--- src/rtl/riscv_pkg.sv ---
// +--------------------------------------------------------------------+
// | riscv_pkg : shared widths, constants and fetch entry type          |
// | Rev 1.0                                                            |
// +--------------------------------------------------------------------+
`default_nettype none

package riscv_pkg;

    localparam int          XLEN             = 32;
    localparam int          ILEN             = 32;
    localparam logic [31:0] DEFAULT_RESET_PC = 32'h0000_0000;
    localparam logic [31:0] INSTR_NOP        = 32'h0000_0013;

    typedef struct packed {
        logic [XLEN-1:0] pc;
        logic [ILEN-1:0] instr;
    } fetch_entry_t;

endpackage

`default_nettype wire

--- src/rtl/fetch_queue.sv ---
// +--------------------------------------------------------------------+
// | fetch_queue : synchronous FIFO of fetch entries with flush         |
// | Rev 1.0                                                            |
// +--------------------------------------------------------------------+
`default_nettype none

module fetch_queue
    import riscv_pkg::*;
#(
    parameter int DEPTH = 2
) (
    input  logic         clk,
    input  logic         rst_n,
    input  logic         i_push,
    input  logic         i_pop,
    input  logic         i_flush,
    input  fetch_entry_t i_data,
    output fetch_entry_t o_head,
    output logic         o_full,
    output logic         o_empty
);

    localparam int            PW       = $clog2(DEPTH);
    localparam logic [PW-1:0] PTR_ONE  = PW'(1);
    localparam logic [PW:0]   CNT_ONE  = (PW + 1)'(1);
    localparam logic [PW:0]   CNT_FULL = (PW + 1)'(DEPTH);

    fetch_entry_t  r_mem [DEPTH];
    logic [PW-1:0] r_wr_ptr;
    logic [PW-1:0] r_rd_ptr;
    logic [PW:0]   r_count;

    // DEPTH is a power of two, so pointer overflow gives the modulo wrap.
    always_ff @(posedge clk or negedge rst_n) begin
        if (!rst_n) begin
            for (int i = 0; i < DEPTH; i++) begin
                r_mem[i] <= '0;
            end
            r_wr_ptr <= '0;
            r_rd_ptr <= '0;
            r_count  <= '0;
        end else if (i_flush) begin
            r_wr_ptr <= '0;
            r_rd_ptr <= '0;
            r_count  <= '0;
        end else begin
            if (i_push) begin
                r_mem[r_wr_ptr] <= i_data;
                r_wr_ptr        <= r_wr_ptr + PTR_ONE;
            end
            if (i_pop) begin
                r_rd_ptr <= r_rd_ptr + PTR_ONE;
            end
            case ({i_push, i_pop})
                2'b10:   r_count <= r_count + CNT_ONE;
                2'b01:   r_count <= r_count - CNT_ONE;
                default: r_count <= r_count;
            endcase
        end
    end

    assign o_head  = r_mem[r_rd_ptr];
    assign o_full  = (r_count == CNT_FULL);
    assign o_empty = (r_count == '0);

endmodule

`default_nettype wire

--- src/rtl/ifu_fetch.sv ---
// +--------------------------------------------------------------------+
// | ifu_fetch : PC owner, imem driver and fetch queue to decode        |
// | Rev 1.0                                                            |
// +--------------------------------------------------------------------+
`default_nettype none

module ifu_fetch
    import riscv_pkg::*;
#(
    parameter logic [31:0] RESET_PC = DEFAULT_RESET_PC,
    parameter int          QDEPTH   = 2
) (
    input  logic        clk,
    input  logic        rst_n,
    output logic [31:0] imem_addr,
    input  logic [31:0] imem_data,
    input  logic        redirect_valid,
    input  logic [31:0] redirect_pc,
    output logic        out_valid,
    input  logic        out_ready,
    output logic [31:0] out_pc,
    output logic [31:0] out_instr
);

    logic [31:0]  r_pc;
    logic         w_full;
    logic         w_empty;
    logic         w_deq;
    logic         w_fetch;
    fetch_entry_t w_entry;
    fetch_entry_t w_head;

    assign out_valid = ~w_empty & ~redirect_valid;
    assign w_deq     = out_valid & out_ready;
    assign w_fetch   = ~redirect_valid & (~w_full | w_deq);

    // Redirect target alignment bits are discarded; execute owns misalignment traps.
    always_ff @(posedge clk or negedge rst_n) begin
        if (!rst_n) begin
            r_pc <= RESET_PC;
        end else if (redirect_valid) begin
            r_pc <= redirect_pc & ~32'h0000_0003;
        end else if (w_fetch) begin
            r_pc <= r_pc + 32'd4;
        end
    end

    assign imem_addr     = r_pc;
    assign w_entry.pc    = r_pc;
    assign w_entry.instr = imem_data;

    fetch_queue #(
        .DEPTH (QDEPTH)
    ) u_fetch_queue (
        .clk     (clk),
        .rst_n   (rst_n),
        .i_push  (w_fetch),
        .i_pop   (w_deq),
        .i_flush (redirect_valid),
        .i_data  (w_entry),
        .o_head  (w_head),
        .o_full  (w_full),
        .o_empty (w_empty)
    );

    assign out_pc    = w_head.pc;
    assign out_instr = w_head.instr;

endmodule

`default_nettype wire

--- config.mk ---
export PLATFORM = asap7
export DESIGN_NAME = ifu_fetch
export DESIGN_NICKNAME = d
export VERILOG_FILES = /design/src/rtl/riscv_pkg.sv /design/src/rtl/fetch_queue.sv /design/src/rtl/ifu_fetch.sv
export SDC_FILE = /design/constraint.sdc
export NUM_CORES = 1
export LEC_CHECK = 0
export BUFFER_PORTS_ARGS = -buffer_cell BUFx2_ASAP7_75t_R
export CAP_MARGIN = 20
export CORE_UTILIZATION = 58
export CORNER = TC
export DETAILED_ROUTE_END_ITERATION = 16
export HOLD_SLACK_MARGIN = 12.0
export PLACE_DENSITY_LB_ADDON = 0.08
export SLEW_MARGIN = 20
export SYNTH_ARGS = -nofsm -noshare
export SYNTH_HDL_FRONTEND = slang
export SYNTH_HIERARCHICAL = 1
export SYNTH_MINIMUM_KEEP_SIZE = 0
export SYNTH_SLANG_ARGS = --single-unit
--- constraint.sdc ---
# times in ps, capacitances in fF
create_clock -name clk -period 450 [get_ports clk]
set_input_delay 45 -clock clk [delete_from_list [all_inputs] [get_ports clk]]
set_output_delay 45 -clock clk [all_outputs]
set_load 2 [all_outputs]
After elaboration in Yosys (flattened, before gate mapping). Cells that the tools add are included.

Bits in registers: 164. Input bits: 68.

$add $sub $neg: 5. Order comparisons: 3. Equal/unequal tests: 3. Multiplexer cells: 14. Bitwise gates (word level): 9. Reduce and logical (&&, ||, !) cells: 6.

Operators by type and width (count): $mux 64 (4); $bwmux 128 (1); $demux 64 s1 (1); $mux 32 (2); $add 32x3->32 const B (1); $eq 2x2->1 const B (2); $ge 2x2->1 const B (2); $mux 1 (4); $not 1->2 (2); $pmux 2 s2 (1); $reduce_bool 2->1 (2); $and 1x1->1 (3); $not 1->1 (3); $reduce_bool 3->1 (1); $add 1x1->1 const B (2); $add 2x1->2 const B (1); $eq 2x1->1 const B (1); $logic_not 2->1 (1); $lt 2x1->1 const B (1); $mux 2 (1); $reduce_and 2->1 (1); $sub 2x1->2 const B (1); $logic_and 1x1->1 (1); $or 1x1->1 (1).

Logic depth before layout (Yosys ltp). Gate-level depths: netlist (run 1).

Word-level depth: 9. Gate-level depth with buffers: 11. Depth with buffers taken out: 9.

Cells and area by module. Netlist (run 1), hierarchy kept.

Modules (own cells, without submodules): fetch_queue (times used 1, cells an instance 644, area each 97.438 µm²); ifu_fetch (times used 1, cells an instance 223, area each 29.685 µm²).

Worst setup path before layout (run 1). OpenSTA, ideal clock, no wires.

Kind: register to register. From: register u_fetch_queue.r_count[0]. To: register u_fetch_queue/r_mem[57] (netlist bit). Library setup time: 18.9 ps. Arrival: 340.3 ps. Data required time: 431.1 ps. Slack: 90.8 ps. Stages on the path, launching flop included: 10. Buffers on the path: 3. Clock period less this slack: 359.2 ps. Cells stage by stage: DFFASRHQNx1 AND2x2 NOR2x1 AOI21x1 BUFx2 NOR2x1 AND3x4 BUFx4f BUFx4f AO21x2.

Word-level cells in the longest chain between the ends: 7.

RTL lines: from (decl) (line fetch_queue.sv:31) `logic [PW:0] r_count;`; from (signal assigned) (line fetch_queue.sv:55) `2'b10: r_count <= r_count + CNT_ONE;`; from (signal assigned) (line fetch_queue.sv:56) `2'b01: r_count <= r_count - CNT_ONE;`; from (signal assigned) (line fetch_queue.sv:57) `default: r_count <= r_count;`; $logic_not 2->1 (line fetch_queue.sv:64) `assign o_empty = (r_count == '0);`; via w_empty (line ifu_fetch.sv:27) `logic w_empty;`; $not 1->1 (line ifu_fetch.sv:33) `assign out_valid = ~w_empty & ~redirect_valid;`; $and 1x1->1 (line ifu_fetch.sv:33); via out_valid (line ifu_fetch.sv:19) `output logic out_valid,`; $and 1x1->1 (line ifu_fetch.sv:34) `assign w_deq = out_valid & out_ready;`; $or 1x1->1 (line ifu_fetch.sv:35) `assign w_fetch = ~redirect_valid & (~w_full | w_deq);`; $and 1x1->1 (line ifu_fetch.sv:35); via w_fetch (line ifu_fetch.sv:29) `logic w_fetch;`; $reduce_and 2->1 (no source line); to (signal, indexed assignment) (line fetch_queue.sv:48) `r_mem[r_wr_ptr] <= i_data;`; to (decl) (line fetch_queue.sv:28) `fetch_entry_t r_mem [DEPTH];`.

The timed path passes the listed nets, and every way through them passes these cells. A chain may end at the register's enable or synchronous reset.

Worst setup path after layout (run 1).
From: register u_fetch_queue.r_rd_ptr. To: output out_instr[13].

Word-level cells in the longest chain between the ends: 4.

RTL lines: from (decl) (line fetch_queue.sv:30) `logic [PW-1:0] r_rd_ptr;`; from (signal assigned) (line fetch_queue.sv:52) `r_rd_ptr <= r_rd_ptr + PTR_ONE;`; $not 1->2 (not written as such) (line fetch_queue.sv:62) `assign o_head = r_mem[r_rd_ptr];`; $mux 64 (not written as such) (3 in a row) (line fetch_queue.sv:62); to (decl) (line ifu_fetch.sv:22) `output logic [31:0] out_instr`.

No other way between the ends. The select of a mux whose other input is x is not followed.

==> results of run 1 <==
where the power goes:
part           total, mW  leakage, nW  switching, mW  internal (mW)
registers          0.732         27.4          0.129          0.603
clock network      0.377         7.49          0.167          0.210
logic              0.757         70.3          0.329          0.428
total               1.87          105          0.625           1.24
cell usage after synthesis, drive strengths merged:
cell         n
TIEHI        2
XNOR2       16
TIELO        1
AND3         8
INV        100
NOR2       132
DFFASRHQN  162
OR2          9
OR3         22
OAI21       13
OA211        1
AOI21        1
OR5          5
AO21       149
AND2        27
AO31         7
OR4         13
AO221        1
OA21        68
XOR2         1
NAND3        1
BUF         55
NAND2       68
AND4         1
AO22         4
cells by family after synthesis:
kind of cell,share of synthesized area (%)
compound gates,20.2
simple gates,20.3
flops,48.3
xor+xnor,2.14
other cells,0.103
buf+inv,9.00
stage by stage:
step / instances / power (mW) / hold slack [ps] / setup slack (ps)
floorplan: 1032 / 1.33 / 23.8 / 90.8
global placement: 1258 / 1.47 / 69.0 / 87.0
detailed placement: 1258 / 1.48 / 69.1 / 83.4
CTS: 1415 / 1.87 / 12.0 / 55.6
global route: 1424 / 1.93 / 12.1 / 32.9
finish: 1424 / 1.87 / 16.2 / 52.5
critical path: stages, from the launching register on:
cell	delay (ps)
DFFASRHQNx1	88
BUFx3	77
NAND2x1	36
OA21x2	28
BUFx2	22
state kept, by name, indices dropped and copies added (netlist names):
name                    count
u_fetch_queue/r_mem       128
imem_addr                  30
u_fetch_queue/r_count       2
u_fetch_queue/r_rd_ptr      1
u_fetch_queue/r_wr_ptr      1
worst max path at each step:
stage / start / end / slack, ps
floorplan: u_fetch_queue/r_count[0] / u_fetch_queue/r_mem[57] / 91
global placement: u_fetch_queue/r_count[0] / u_fetch_queue/r_mem[83] / 87
detailed placement: u_fetch_queue/r_count[0] / u_fetch_queue/r_mem[85] / 83
CTS: u_fetch_queue/r_rd_ptr / out_instr[17] / 56
global route: u_fetch_queue/r_rd_ptr / out_instr[14] / 33
finish: u_fetch_queue/r_rd_ptr / out_instr[13] / 53
area by class of cell:
class | count | area, um^2
sequential | 162 | 61.4
fill | 1145 | 55.8
multi-input combinational | 547 | 54.1
timing repair buffer | 307 | 23.4
tie | 168 | 7.35
clock buffer | 23 | 4.40
inverter | 100 | 4.40
tap | 108 | 3.15
clock inverter | 9 | 0.831
placed cells by master (no fill, tap or decap), types with 7 or more instances in the layout:
cell type and instances:
INVx1 99, TIEHIx1 162, AO21x1 37, NAND2x1 68, OAI21x1 13, OR3x1 21, OR4x1 9, XNOR2x2 16
NOR2x1 132, OA21x2 68, AND2x2 27, AO21x2 112, AO31x2 7, BUFx2 292, BUFx10 19, OR2x2 9
BUFx6f 7, DFFASRHQNx1 162
per-layer routing:
metal	GRT usage, %	vias up	wire, um
M7	0	-	0
M6	0	0	0
M5	2.66	0	72
M4	3.50	97	289
M3	20.7	598	1190
M2	25.8	4848	888
M1	-	3490	-
==> impl_metrics.tcl, run 1 <==
set metrics [dict create \
    status "completed" \
    yosys_warnings 33 \
    reg2reg_from "u_fetch_queue/r_count[0]" \
    path_clk_slew_ps 16 \
    ys_seq_area_share_pct 48.3 \
    fin_area_um2 159 \
    post-route-util_pct 74.0 \
    crit_required_ps 405 \
    slew_violations 0 \
    grt_usage_pct 10.7 \
    r2r_setup_slack_ps 61 \
    area_growth_pct 25.2 \
    skew_ps 6.43 \
    holdBufCountCts 125 \
    cts_resized 0 \
    vias_per_cell 6.34 \
    ir_drop_v 0.00434 \
    power_density_nw_per_um2 11700 \
    holdPathEnd "imem_addr[9]" \
    hpwl_um 1620 \
    post-route-period-util_pct 88.3 \
    die_h_um 16.8 \
    ys_top_cells_by_area "DFFASRHQNx1, NOR2x1, AO21x2, OA21x2, NAND2x1" \
    cts_tree "built" \
    dieArea_um2 282 \
    path_class "register to output pin" \
    die_w_um 16.8 \
    antenna_left 0 \
    initial_core_util_pct 59.1 \
    place.gp.congestion 0.548 \
    syn_inst 867 \
    cts_max_level 4 \
    nNetsFinal 1371 \
    hold_depth 4 \
    setup_viol 0 \
    core_um2 215 \
    syn_area_um2 127 \
    grt_max_degree 71 \
    rsz0062_at_grt "false" \
    synth.distinct_cells 33 \
    routedWlPerCell_um 1.71 \
    first_iter_violations 176 \
    wirelength_um 2440 \
    synth_top_cell_area_share_pct 48.3 \
    grt_pass1_vias 8316 \
    startpoint_type "register" \
    place_area_um2 144 \
    drtPass1Iterations 3 \
    hold_viol_final 0 \
    max_cap_viol_count 0 \
    pin_count 165 \
    arrival_ps 352 \
    synth.avg_cell_area_um2 0.147 \
    min_from "redirect_pc[9]" \
    min_period_ps 397 \
    power.leakage_nw 105 \
    max_clock_freq_ghz 2.52 \
    worst_slew_pin_slew_ps 168 \
    cts_buffers 17 \
    finalSetupTns_ps 0 \
    cp_max_fo 54 \
    cts_setup_buffers 0 \
    grt_pass1_wl_um 3990 \
    placementRows 54 \
    ys_seq_elements 162 \
    io_buffers 160 \
    drive_gt1_share_pct 44.7 \
    num_antenna_cells 0 \
    insertion_delay_ps 85 \
    r2r-end "u_fetch_queue/r_mem[58]" \
    yosys.area.top_type "DFFASRHQNx1" \
    cts-root-buf "BUFx4" \
    worstHoldPathType "primary input to register" \
    grt_overflow 0 \
    worst_r2r_path_depth 8 \
    cts.sinks 162 \
    end_kind "output pin" \
    clock_path_buffers 2 \
    dr_total_vias 9033 \
    relSlewSlack_pct 47.5 \
    drc 0 \
]
No activity file was read; power rests on OpenSTA's default activity.
==> run 2, diff against run 1 <==
--- a/config.mk
+++ b/config.mk
@@ -7,7 +7,7 @@
 export LEC_CHECK = 0
 export BUFFER_PORTS_ARGS = -buffer_cell BUFx2_ASAP7_75t_R
 export CAP_MARGIN = 20
-export CORE_UTILIZATION = 58
+export CORE_UTILIZATION = 52
 export CORNER = TC
 export DETAILED_ROUTE_END_ITERATION = 16
 export HOLD_SLACK_MARGIN = 12.0
==> constraint.sdc (replaced) <==
# times in ps, capacitances in fF
create_clock -name clk -period 320 [get_ports clk]
set_input_delay 32 -clock clk [delete_from_list [all_inputs] [get_ports clk]]
set_output_delay 32 -clock clk [all_outputs]
set_load 2 [all_outputs]
==> run 2 against run 1 <==
- sequential cell count is the same
- core utilization shrank 3.0 points
- largest power group unchanged
- clock power grew 32%
- combinational power grew 60%
- hold slack lost 0.92 ps
- sequential share of layout area shrank 2.6 points
- via count grew 6.2%
- cell count grew 8.4%
- largest cell class unchanged
- die area grew 10%
==> impl_metrics.tcl, run 2 (synthesis gave the netlist of run 1 again) <==
set metrics [dict create \
    wl_m3_um 1360 \
    cp_max_fo 9 \
    routedWlPerCell_um 1.78 \
    reg2reg_from "u_fetch_queue/r_count[1]" \
    max_clock_freq_ghz 3.14 \
    fill_cells 1273 \
    arrival_ps 286 \
    use_m4_pct 2.98 \
    placementRows 57 \
    grt-busiest-layer "M2" \
    min_period_ps 318 \
    place_area_um2 147 \
    drive_gt1_share_pct 50.9 \
    whs_ps 15.2 \
    io_buffers 160 \
    ir_drop_v 0.00667 \
    drc 0 \
    use_m3_pct 20.7 \
    worstHoldPathType "primary input to register" \
    min_from "redirect_pc[10]" \
    grt_util_m2_pct 24.8 \
    p_clk_share_pct 18.1 \
    relSlewSlack_pct 32.1 \
    antenna_left 0 \
    wirelength_um 2750 \
    max_cap_viol_count 0 \
    crit_required_ps 288 \
    grt_overflow 0 \
    cts_tree "built" \
    power.leakage_nw 121 \
    hpwl_um 1690 \
    die_h_um 17.6 \
    slew_violations 0 \
    cts.sinks 162 \
    area_growth_pct 34.2 \
    post-route-util_pct 71.0 \
    end_kind "output pin" \
    nNetsFinal 1484 \
    core_um2 240 \
    initial_core_util_pct 52.9 \
    layout_commonest_cell "BUFx2" \
    skew_ps 6.46 \
    cts_max_level 4 \
    post-route-period-util_pct 99.5 \
    p_sw_share_pct 34.0 \
    worst_slew_pin_slew_ps 217 \
    setup_viol 0 \
    p_seq_share_pct 37.7 \
    grt_pass1_wl_um 4190 \
    hold_viol_final 0 \
    power_density_nw_per_um2 16100 \
    place_inst 1291 \
    vias_per_cell 6.22 \
    clock_path_buffers 2 \
    combPwrFrac_pct 44.3 \
    p_switching_uw 932 \
    place.gp.congestion 0.535 \
    multi_input_area_um2 55.6 \
    die_w_um 17.6 \
    largest_reg_flops 128 \
    num_antenna_cells 0 \
    startpoint_type "register" \
    final_cells 1543 \
    crit_start "u_fetch_queue/r_rd_ptr" \
    cts-root-buf "BUFx4" \
    cts_buffers 17 \
    insertion_delay_ps 85 \
    wl_m2_um 1050 \
    first_iter_violations 127 \
    dieArea_um2 311 \
    seq_area_um2 61.4 \
    rsz0062_at_grt "true" \
    fin_area_um2 171 \
    path_clk_slew_ps 18 \
    grt_max_degree 77 \
    path_class "register to output pin" \
    drtPass1Iterations 4 \
    grt_pass1_vias 8814 \
    top_register "u_fetch_queue/r_mem" \
    intPower_mw 1.81 \
    r2r_setup_slack_ps 6 \
    finalSetupTns_ps 0 \
    grt_usage_pct 10.3 \
    dr_total_vias 9592 \
    pin_count 165 \
    status "completed" \
    layout_common_cells "BUFx2, DFFASRHQNx1, TIEHIx1" \
    m4RoutedLength_um 273 \
]
==> run 2: cell count changes in the layout (fill, tap and decap cells not counted), moves of 4 or more <==
cell / previous run / this run
BUFx2: 292 / 365
BUFx3: 6 / 35
NAND2x1: 68 / 47
NAND2x2: 0 / 21
BUFx12f: 1 / 5
BUFx6f: 7 / 11
NOR2x1: 132 / 128
NOR2x2: 0 / 4
==> run 2: routing by layer <==
| layer | up-vias | part of all wire, % |
|---|---|---|
| M1 | 3716 | - |
| M2 | 5185 | 38 |
| M3 | 591 | 49 |
| M4 | 98 | 9.9 |
| M5 | 2 | 2.6 |
| M6 | 0 | 0 |
| M7 | - | 0 |
==> run 2: path summary, 6_finish.rpt <==
path | end | depth (start not counted)
setup reg to reg | u_fetch_queue/r_mem[13] | 10
max in group asynchronous | u_fetch_queue/r_mem[94] | 5
setup / recovery | out_instr[12] | 5
min in group asynchronous | imem_addr[27] | 5
hold reg to reg | u_fetch_queue/r_mem[63] | 2
hold / removal | imem_addr[10] | 5
==> run 2: what timing repair did <==
action	CTS	global route
gates resized for setup	2	50
pin swaps	0	19
setup endpoints to repair	27	84
setup buffers	0	3
gates cloned	0	6
hold buffers	208	3
hold endpoints to repair	144	3
==> run 2: worst max-delay path, cell delays in order, from the launching register on <==
cell         delay, ps
DFFASRHQNx1         75
BUFx6f              34
BUFx10              33
NAND2x2             15
OA21x2              23
BUFx2               21
==> run 2: cell type report <==
cell class | count | area share, %
inverters | 100 | 2.58
multi-input cells | 547 | 32.6
repair buffers | 420 | 19.8
flip-flops and latches | 162 | 36.0
clock buffers | 21 | 2.22
clock inverters | 11 | 0.573
tie cells | 168 | 4.31
well taps | 114 | 1.95
==> run 2: power by group through the flow <==
stage,logic [mW],registers [mW],clock network (mW)
2_1_floorplan,0.856,1.02,0
3_3_place_gp,1.06,1.03,0
3_5_place_dp,1.07,1.03,0
4_1_cts,1.16,1.02,0.500
5_1_grt,1.27,1.05,0.519
6_report,1.21,1.03,0.496
==> run 2: stage by stage <==
stage                     power [mW]  setup WS, ps
after global placement          2.09          16.7
after global routing            2.84         -9.55
after CTS                       2.68        -0.890
after detailed placement        2.10          14.8
final                           2.74          1.60
after floorplan                 1.88        -0.934
==> run 3, diff against run 2 <==
--- a/config.mk
+++ b/config.mk
@@ -12,6 +12,7 @@
 export DETAILED_ROUTE_END_ITERATION = 16
 export HOLD_SLACK_MARGIN = 12.0
 export PLACE_DENSITY_LB_ADDON = 0.08
+export SETUP_SLACK_MARGIN = 20.0
 export SLEW_MARGIN = 20
 export SYNTH_ARGS = -nofsm -noshare
 export SYNTH_HDL_FRONTEND = slang
==> run 3 against run 2 <==
- sequential power about the same
- hold slack better by 1.3 ps
- clock skew fell by 0.30 ps
- largest cell class unchanged
- critical endpoint is now out_instr[18]
==> impl_metrics.tcl, run 3 (synthesis gave the netlist of run 1 again) <==
set metrics [dict create \
    status "completed" \
    initial_core_util_pct 52.9 \
    grt_max_degree 55 \
    cts_max_level 4 \
    power_density_nw_per_um2 15900 \
    setup_viol 0 \
    pin_count 165 \
    startpoint_type "register" \
    finalSetupTns_ps 0 \
    final_cells 1545 \
    end_kind "output pin" \
    cts-root-buf "BUFx4" \
    layout_commonest_cell "BUFx2" \
    clock_path_buffers 2 \
    skew_ps 6.15 \
    m4RoutedLength_um 316 \
    dr_total_vias 9699 \
    antenna_left 0 \
    placementRows 57 \
    grt_usage_pct 10.5 \
    core_um2 240 \
    min_period_ps 318 \
    drive_gt1_share_pct 52.6 \
    hpwl_um 1710 \
    fin_area_um2 176 \
    die_h_um 17.6 \
    cts_tree "built" \
    largest_reg_flops 128 \
    post-route-period-util_pct 99.4 \
    setup_ws_ps 1.77 \
    whs_ps 16.6 \
    layout_common_cells "BUFx2, DFFASRHQNx1, TIEHIx1" \
    first_iter_violations 190 \
    max_clock_freq_ghz 3.14 \
    num_antenna_cells 0 \
    drc 0 \
    vias_per_cell 6.28 \
    place_ws_ps 21.0 \
    crit_required_ps 288 \
    place_area_um2 147 \
    cts_buffers 17 \
    path_clk_slew_ps 17 \
    wl_m3_um 1370 \
    top_register "u_fetch_queue/r_mem" \
    grt_pass1_wl_um 4230 \
    fill_cells 1237 \
    nNetsFinal 1486 \
    arrival_ps 286 \
    rsz0062_at_grt "true" \
    grt_pass1_vias 8800 \
    wl_m2_um 1070 \
    cp_max_fo 49 \
    max_cap_viol_count 0 \
    wirelength_um 2830 \
    hold_viol_final 0 \
    worstHoldPathType "primary input to register" \
    cts.sinks 162 \
    place.gp.congestion 0.531 \
    die_w_um 17.6 \
    place_inst 1293 \
    grt_overflow 0 \
    ir_drop_v 0.00637 \
    slew_violations 0 \
    insertion_delay_ps 85 \
    drtPass1Iterations 4 \
    routedWlPerCell_um 1.83 \
    io_buffers 160 \
    path_class "register to output pin" \
    dieArea_um2 311 \
    power.leakage_nw 133 \
    relSlewSlack_pct 74.7 \
    area_growth_pct 38.8 \
    worst_slew_pin_slew_ps 80.9 \
]
==> run 3: changes by cell type in the layout (fill, tap and decap cells not counted), moves of 8 or more <==
cell and change:
BUFx3 +8, NOR2x2 +16, BUFx2 -38, BUFx12f +11
BUFx6f +12, NOR2x1 -16
==> run 3: final cells by class <==
| class | instances | area (um^2) | share of cell area [%] |
|---|---|---|---|
| Clock inverter | 12 | 1.40 | 0.793 |
| Sequential cell | 162 | 61.4 | 34.8 |
| Tie cell | 168 | 7.35 | 4.17 |
| Inverter | 100 | 4.45 | 2.52 |
| Timing Repair Buffer | 418 | 36.9 | 20.9 |
| Clock buffer | 20 | 3.92 | 2.22 |
| Multi-Input combinational cell | 551 | 57.7 | 32.7 |
| Tap cell | 114 | 3.32 | 1.88 |
==> run 3: path summary, 6_finish.rpt <==
kind | startpoint | cells past startpoint | to | slack (ps)
hold / removal | redirect_pc[7] | 5 | imem_addr[7] | 17
setup reg to reg | u_fetch_queue/r_count[1] | 9 | u_fetch_queue/r_mem[98] | 20
hold reg to reg | u_fetch_queue/r_mem[2] | 2 | u_fetch_queue/r_mem[2] | 76
max in group asynchronous | rst_n | 6 | u_fetch_queue/r_mem[55] | 226
setup / recovery | u_fetch_queue/r_rd_ptr | 4 | out_instr[18] | 2
min in group asynchronous | rst_n | 5 | imem_addr[16] | 24
==> run 3: repair_timing <==
item | CTS | global route
gates cloned | 4 | 10
pin swaps | 20 | 23
setup endpoints to repair | 70 | 183
hold buffers | 179 | 9
setup buffers | 6 | 10
hold endpoints to repair | 152 | 9
gates resized for setup | 35 | 89
==> run 3: worst max-delay path, stage by stage, from the launching register on <==
cell and delay (ps):
DFFASRHQNx1 68, BUFx12 43, NAND2x2 25, OA21x2 24
BUFx2 21
==> run 3: power by group <==
part / switching (mW) / leakage [nW] / internal [mW]
registers: 0.196 / 27.4 / 0.848
logic: 0.514 / 98.0 / 0.727
clock network: 0.252 / 7.29 / 0.274
total: 0.961 / 133 / 1.85
==> run 3: per-layer routing <==
layer | GRT usage, % | share of wire, % | up-vias
M1 | - | - | 3728
M2 | 25.4 | 38 | 5242
M3 | 20.3 | 49 | 638
M4 | 3.48 | 11 | 91
M5 | 2.57 | 2.4 | 0
M6 | 0 | 0 | 0
M7 | 0 | 0 | -
==> run 3: metrics by stage <==
step,utilization (%),power [mW]
6_report,73.4,2.81
5_1_grt,73.4,2.90
4_1_cts,70.3,2.72
3_5_place_dp,61.3,2.11
3_3_place_gp,61.3,2.10
2_1_floorplan,-,1.88
